`config.mk`:
```
export PLATFORM = ihp-sg13g2
export DESIGN_NAME = fp_mul_pipe
export DESIGN_NICKNAME = d
export VERILOG_FILES = /design/src/rtl/fp_mul_pipe.sv
export SDC_FILE = /design/constraint.sdc
export NUM_CORES = 2
export LEC_CHECK = 0
export BUFFER_PORTS_ARGS = -buffer_cell sg13g2_buf_1
export CAP_MARGIN = 30
export CORE_UTILIZATION = 60
export CTS_CLUSTER_SIZE = 5
export DETAILED_ROUTE_END_ITERATION = 7
export PLACE_DENSITY = 0.75
export SETUP_SLACK_MARGIN = 0.15
export SLEW_MARGIN = 20
export SYNTH_ARGS = -nofsm -noshare
export SYNTH_HDL_FRONTEND = slang
export SYNTH_SLANG_ARGS = --single-unit
```
`constraint.sdc`:
```
create_clock -name clk -period 9.3 [get_ports clk]
set_input_delay 0.93 -clock clk [delete_from_list [all_inputs] [get_ports clk]]
set_output_delay 0.93 -clock clk [all_outputs]
set_load 0.1 [all_outputs]
```
`src/rtl/fp_mul_pipe.sv`:
```
// Three-stage IEEE-754 style multiplier that flushes subnormals to zero and rounds to nearest-even.
// Stage 1 unpacks and multiplies, stage 2 normalizes and rounds, stage 3 handles special cases and packs the result.
module fp_mul_pipe #(
  parameter int EXP_W  = 8,
  parameter int FRAC_W = 23
) (
  input  logic                    clk,
  input  logic                    rst,
  input  logic                    in_valid,
  output logic                    in_ready,
  input  logic [EXP_W+FRAC_W:0]   a,
  input  logic [EXP_W+FRAC_W:0]   b,
  output logic                    out_valid,
  input  logic                    out_ready,
  output logic [EXP_W+FRAC_W:0]   result,
  output logic [3:0]              flags
);

  localparam int W  = 1 + EXP_W + FRAC_W;
  localparam int PW = 2*FRAC_W + 2;
  localparam int XW = EXP_W + 2;
  localparam logic signed [XW-1:0] BIAS     = XW'(2**(EXP_W-1) - 1);
  localparam logic signed [XW-1:0] EXP_MAX  = XW'(2**EXP_W - 1);
  localparam logic signed [XW-1:0] EXP_ZERO = '0;

  // ---------------- stage 1: unpack, classify, multiply ----------------
  logic              w_sa, w_sb;
  logic [EXP_W-1:0]  w_ea, w_eb;
  logic [FRAC_W-1:0] w_fa, w_fb;
  logic              w_a_zero, w_b_zero, w_a_inf, w_b_inf, w_a_nan, w_b_nan;
  logic              w_a_snan, w_b_snan, w_inf_zero;
  logic [PW-1:0]     w_sig_a, w_sig_b, w_prod;
  logic signed [XW-1:0] w_exp_sum;

  assign w_sa = a[W-1];
  assign w_sb = b[W-1];
  assign w_ea = a[W-2:FRAC_W];
  assign w_eb = b[W-2:FRAC_W];
  assign w_fa = a[FRAC_W-1:0];
  assign w_fb = b[FRAC_W-1:0];

  // Any zero exponent, including subnormals, is treated as zero.
  assign w_a_zero   = ~|w_ea;
  assign w_b_zero   = ~|w_eb;
  assign w_a_inf    = (&w_ea) & ~|w_fa;
  assign w_b_inf    = (&w_eb) & ~|w_fb;
  assign w_a_nan    = (&w_ea) & |w_fa;
  assign w_b_nan    = (&w_eb) & |w_fb;
  assign w_a_snan   = w_a_nan & ~w_fa[FRAC_W-1];
  assign w_b_snan   = w_b_nan & ~w_fb[FRAC_W-1];
  assign w_inf_zero = (w_a_inf & w_b_zero) | (w_b_inf & w_a_zero);

  assign w_sig_a   = {{(FRAC_W+1){1'b0}}, 1'b1, w_fa};
  assign w_sig_b   = {{(FRAC_W+1){1'b0}}, 1'b1, w_fb};
  assign w_prod    = w_sig_a * w_sig_b;
  assign w_exp_sum = $signed({2'b00, w_ea}) + $signed({2'b00, w_eb}) - BIAS;

  logic                 r1_valid, r1_sign, r1_nan, r1_invalid, r1_inf, r1_zero;
  logic [PW-1:0]        r1_prod;
  logic signed [XW-1:0] r1_exp;

  // Stage 1 registers; every stage advances only while in_ready is high.
  always_ff @(posedge clk) begin
    if (rst) begin
      r1_valid   <= 1'b0;
      r1_sign    <= 1'b0;
      r1_nan     <= 1'b0;
      r1_invalid <= 1'b0;
      r1_inf     <= 1'b0;
      r1_zero    <= 1'b0;
      r1_prod    <= '0;
      r1_exp     <= '0;
    end else if (in_ready) begin
      r1_valid   <= in_valid;
      r1_sign    <= w_sa ^ w_sb;
      r1_nan     <= w_a_nan | w_b_nan | w_inf_zero;
      r1_invalid <= w_a_snan | w_b_snan | w_inf_zero;
      r1_inf     <= w_a_inf | w_b_inf;
      r1_zero    <= w_a_zero | w_b_zero;
      r1_prod    <= w_prod;
      r1_exp     <= w_exp_sum;
    end
  end

  // ---------------- stage 2: normalize and round ----------------
  logic                 w_norm_shift, w_guard, w_round, w_sticky, w_round_up, w_carry;
  logic [PW-2:0]        w_norm_low;
  logic [FRAC_W-1:0]    w_frac_pre, w_frac_rnd;
  logic [FRAC_W+1:0]    w_sig_rnd;
  logic signed [XW-1:0] w_exp_norm;

  // Product lies in [1,4); drop the leading one after aligning it to the top bit.
  assign w_norm_shift = r1_prod[PW-1];
  assign w_norm_low   = w_norm_shift ? r1_prod[PW-2:0] : {r1_prod[PW-3:0], 1'b0};
  assign w_frac_pre   = w_norm_low[PW-2:FRAC_W+1];
  assign w_guard      = w_norm_low[FRAC_W];
  assign w_round      = w_norm_low[FRAC_W-1];
  assign w_sticky     = |w_norm_low[FRAC_W-2:0];
  assign w_round_up   = w_guard & (w_round | w_sticky | w_frac_pre[0]);
  assign w_sig_rnd    = {2'b01, w_frac_pre} + {{(FRAC_W+1){1'b0}}, w_round_up};
  assign w_carry      = w_sig_rnd[FRAC_W+1];
  assign w_frac_rnd   = w_carry ? w_sig_rnd[FRAC_W:1] : w_sig_rnd[FRAC_W-1:0];
  assign w_exp_norm   = r1_exp + $signed({{(XW-1){1'b0}}, w_norm_shift})
                               + $signed({{(XW-1){1'b0}}, w_carry});

  logic                 r2_valid, r2_sign, r2_nan, r2_invalid, r2_inf, r2_zero, r2_inexact;
  logic [FRAC_W-1:0]    r2_frac;
  logic signed [XW-1:0] r2_exp;

  // Stage 2 registers.
  always_ff @(posedge clk) begin
    if (rst) begin
      r2_valid   <= 1'b0;
      r2_sign    <= 1'b0;
      r2_nan     <= 1'b0;
      r2_invalid <= 1'b0;
      r2_inf     <= 1'b0;
      r2_zero    <= 1'b0;
      r2_inexact <= 1'b0;
      r2_frac    <= '0;
      r2_exp     <= '0;
    end else if (in_ready) begin
      r2_valid   <= r1_valid;
      r2_sign    <= r1_sign;
      r2_nan     <= r1_nan;
      r2_invalid <= r1_invalid;
      r2_inf     <= r1_inf;
      r2_zero    <= r1_zero;
      r2_inexact <= w_guard | w_round | w_sticky;
      r2_frac    <= w_frac_rnd;
      r2_exp     <= w_exp_norm;
    end
  end

  // ---------------- stage 3: special-case select and pack ----------------
  logic [W-1:0] w_res;
  logic [3:0]   w_flags;

  // Priority: NaN, infinity, zero, overflow, underflow, normal.
  always_comb begin
    w_res   = '0;
    w_flags = 4'b0000;
    if (r2_nan) begin
      w_res   = {1'b0, {EXP_W{1'b1}}, 1'b1, {(FRAC_W-1){1'b0}}};
      w_flags = {r2_invalid, 3'b000};
    end else if (r2_inf) begin
      w_res   = {r2_sign, {EXP_W{1'b1}}, {FRAC_W{1'b0}}};
      w_flags = 4'b0000;
    end else if (r2_zero) begin
      w_res   = {r2_sign, {(EXP_W+FRAC_W){1'b0}}};
      w_flags = 4'b0000;
    end else if (r2_exp >= EXP_MAX) begin
      w_res   = {r2_sign, {EXP_W{1'b1}}, {FRAC_W{1'b0}}};
      w_flags = 4'b0101;
    end else if (r2_exp <= EXP_ZERO) begin
      w_res   = {r2_sign, {(EXP_W+FRAC_W){1'b0}}};
      w_flags = 4'b0011;
    end else begin
      w_res   = {r2_sign, r2_exp[EXP_W-1:0], r2_frac};
      w_flags = {3'b000, r2_inexact};
    end
  end

  logic         r_out_valid;
  logic [W-1:0] r_result;
  logic [3:0]   r_flags;

  // Output registers; result and flags only load when a real operation arrives.
  always_ff @(posedge clk) begin
    if (rst) begin
      r_out_valid <= 1'b0;
      r_result    <= '0;
      r_flags     <= 4'b0000;
    end else if (in_ready) begin
      r_out_valid <= r2_valid;
      if (r2_valid) begin
        r_result <= w_res;
        r_flags  <= w_flags;
      end
    end
  end

  assign in_ready  = ~(r_out_valid & ~out_ready);
  assign out_valid = r_out_valid;
  assign result    = r_result;
  assign flags     = r_flags;

endmodule

```
==> results by group <==
Detailed routing
  – DRT antenna net count: 0
  – Wire length per cell after detailed routing: 22.8 um
  – Total Wirelength: 140000 um
  – Vias: 38.7k
  – Remaining DRCs: 0
  – Via density per instance: 6.31
  – Total iterations of the first detailed-routing run: 5
  – Initial drt markers: 2302

CTS
  – Hold_buf cts: 0
  – H-Tree Depth: 5
  – Resized cells post-CTS: 0
  – Inserted Clock Buffers: 49
  – CTS tree: done
  – Clock Pin Slew Worst Setup and Hold Paths: 0.02 ns
  – Clock root buffer master: buf_16
  – Worst-skew pair later-pin latency: 0.29 ns
  – Post-CTS Repair Setup Buffers: 0
  – Number of buffers on the longest clock path: 3
  – CTS Sinks: 141

STA
  – Post-route clock period utilization: 68.7%
  – Sum of negative setup slack: 0 ns
  – Max-slew violations: 0
  – Slew @ Worst Pin: 0.526 ns
  – Final number of setup-violating endpoints: 0
  – Max Clk Rate: 157 MHz
  – Hold violation total from the final report: 0
  – Maximum clock skew at final layout: 0.0141 ns
  – Max-slew headroom: 79.0%
  – Setup repair after global routing missed its margin: no
  – Fin crit period: 6.39 ns
  – Number of max-fanout violations in the final report: 1

Floorplanning
  – Number of tap instances: 0
  – Starting utilization of the core area: 60.4%
  – Die H: 369 um
  – Total core area: 111000 um2
  – I/O pin cnt: 106
  – Number of core rows: 88
  – Area of the die: 136000 um2
  – Chip Width: 369 um

Setup path
  – Number of cells on the worst reg-to-reg path: 20
  – Cell at the slowest stage of the critical path: buf_1
  – Critical path's largest stage delay: 0.26 ns
  – Startpoint type of the worst setup path: primary input
  – Max Fanout on Critical Path: 8
  – CP arrival: 6.54 ns
  – Kind of critical path: in2reg
  – Most frequent cell on the critical path: buf_1
  – Reg2Reg Capture Point: r2_exp[9]
  – Required time at the endpoint of the critical path: 9.45 ns
  – R2r startpoint: r1_prod[22]
  – Reg2Reg Setup Slack: 5.73 ns
  – Critical Path Sink Type: flip-flop

GRT
  – Number of global-route vias before repair: 36.7k
  – Largest net degree at the start of global routing: 17
  – Overall routing resource usage: 12.9%
  – Wire length of the first global-routing pass: 223000 um
  – Antenna violations before repair: 0
  – Global route overflow: 0

Hold path
  – Hold path depth: 2
  – End point of the most critical hold path: r2_frac[14]
  – Min-Delay Path Class: reg2reg
  – Hold Crit Start: r2_frac[14]

Flow run
  – Number of maximum-capacitance violations: 0

Logic synthesis
  – Ys flop type: dfrbpq_1
  – Area contributors post-synth: xnor2_1 17%, nand2_1 10%, dfrbpq_1 10%, o21ai_1 7.7%, a21oi_1 5.7%
  – Most repeated cell in the gate-level netlist after synthesis: nand2_1
  – Post-Synthesis Cells: 6026
  – Commonest cells in the netlist: 962 x nand2_1, 775 x xnor2_1, 572 x o21ai_1
  – Number of distinct standard cells referenced by the synthesized netlist: 38
  – Count of yosys warnings during synthesis: 1
  – Portion of the post-synthesis area used by sequential elements: 10.3%
  – Area share of the largest cell type after synthesis: 16.8%
  – Dominant cell type by area after synthesis: xnor2_1
  – Post-Synthesis Mean Instance Area: 11.1 um2
  – Post-synthesis instance area: 67100 um2
  – Number of synthesized register bits: 141

Final layout
  – Fill count: 6526
  – Count of nets after finishing: 6196
  – Post-route insts no fill: 6139
  – Number of antenna diodes: 0
  – Ratio of cells with drive above 1 in the final layout: 1.17%
  – Area overhead of the layout relative to synthesis: -0.219%

Placed design
  – Post-Place Cells: 6077
  – Number of port buffers: 105
  – GP Congestion: 0.501
  – Placed wire-length estimate after detailed placement: 117000 um

Outcome
  – Violations in the final reports: max-fanout violations
  – Run status: complete, but fails checks
## cells in the final DEF (no fill, tap or decap), types with 141 or more instances in the layout
cell type	instances
a21oi_1	418
a22oi_1	172
and2_1	182
buf_1	540
dfrbpq_1	141
inv_1	172
nand2_1	962
nand2b_1	154
nor2_1	515
o21ai_1	572
or2_1	160
tiehi	141
xnor2_1	775
xor2_1	236
## final cells by class
type                       instances  area [um2]  area share [%]
clock buffer                      49        2220            3.32
tie                              141        1020            1.53
clock inverter                    13        70.8           0.106
timing repair buffer             540        3920            5.85
multi-input combinational       5096       52000            77.6
sequential                       141        6910            10.3
inverter                         159         865            1.29
## worst max-delay path by stage
stage,endpoint,startpoint,cells after the start,slack (ns)
after floorplan,r1_prod[45],b[6],35,4.28
after global placement,r1_prod[45],b[8],33,2.83
after detailed placement,r1_prod[45],b[8],33,2.75
after CTS,r1_prod[46],a[5],34,3.03
after global routing,r1_prod[46],a[5],34,2.39
final,r1_prod[46],a[5],34,2.91
## flip-flops by register name, summed over array words and instances (netlist names), 4 cells and up
register,flops
flags,4
r1_exp,10
r1_prod,48
r2_exp,10
r2_frac,23
result,32
## critical path, delay by kind of cell
family / cells / cell delay [ns]
AOI/OAI and AO/OA: 17 / 2.29
xor gates and xnor gates: 2 / 0.42
buffers and inverters: 9 / 1.70
muxes: 1 / 0.17
and+or+nand+nor: 5 / 1.03
## metrics by stage
stage | util, % | hold slack, ns | setup slack (ns) | area, um2
after floorplan | - | 0.272 | 4.28 | 68100
after global placement | 58.2 | 0.282 | 2.83 | 64700
after detailed placement | 58.2 | 0.288 | 2.75 | 64700
after CTS | 60.3 | 0.294 | 3.03 | 67000
after global routing | 60.3 | 0.298 | 2.39 | 67000
final | 60.3 | 0.291 | 2.91 | 67000
## logic make-up after synthesis
family,after synthesis,synth area share (%)
simple gates,2610,32.5
compound gates,1394,20.8
xor+xnor,1011,21.9
buf+inv,788,12.3
flops,141,10.3
mux,81,2.20
other cells,1,0.0108
## metal layers
| layer | vias to the layer above | routed length, um | share of wire, % | GRT usage (%) |
|---|---|---|---|---|
| Metal1 | 20132 | - | - | - |
| Metal5 | - | 167 | 0.12 | 0.0224 |
| Metal4 | 20 | 6310 | 4.5 | 0.157 |
| Metal2 | 17406 | 68200 | 49 | 30.3 |
| Metal3 | 1149 | 65600 | 47 | 21.8 |
Power is not shown: default switching activity piles up to over one toggle a cycle in this logic, so the estimate is an artifact.
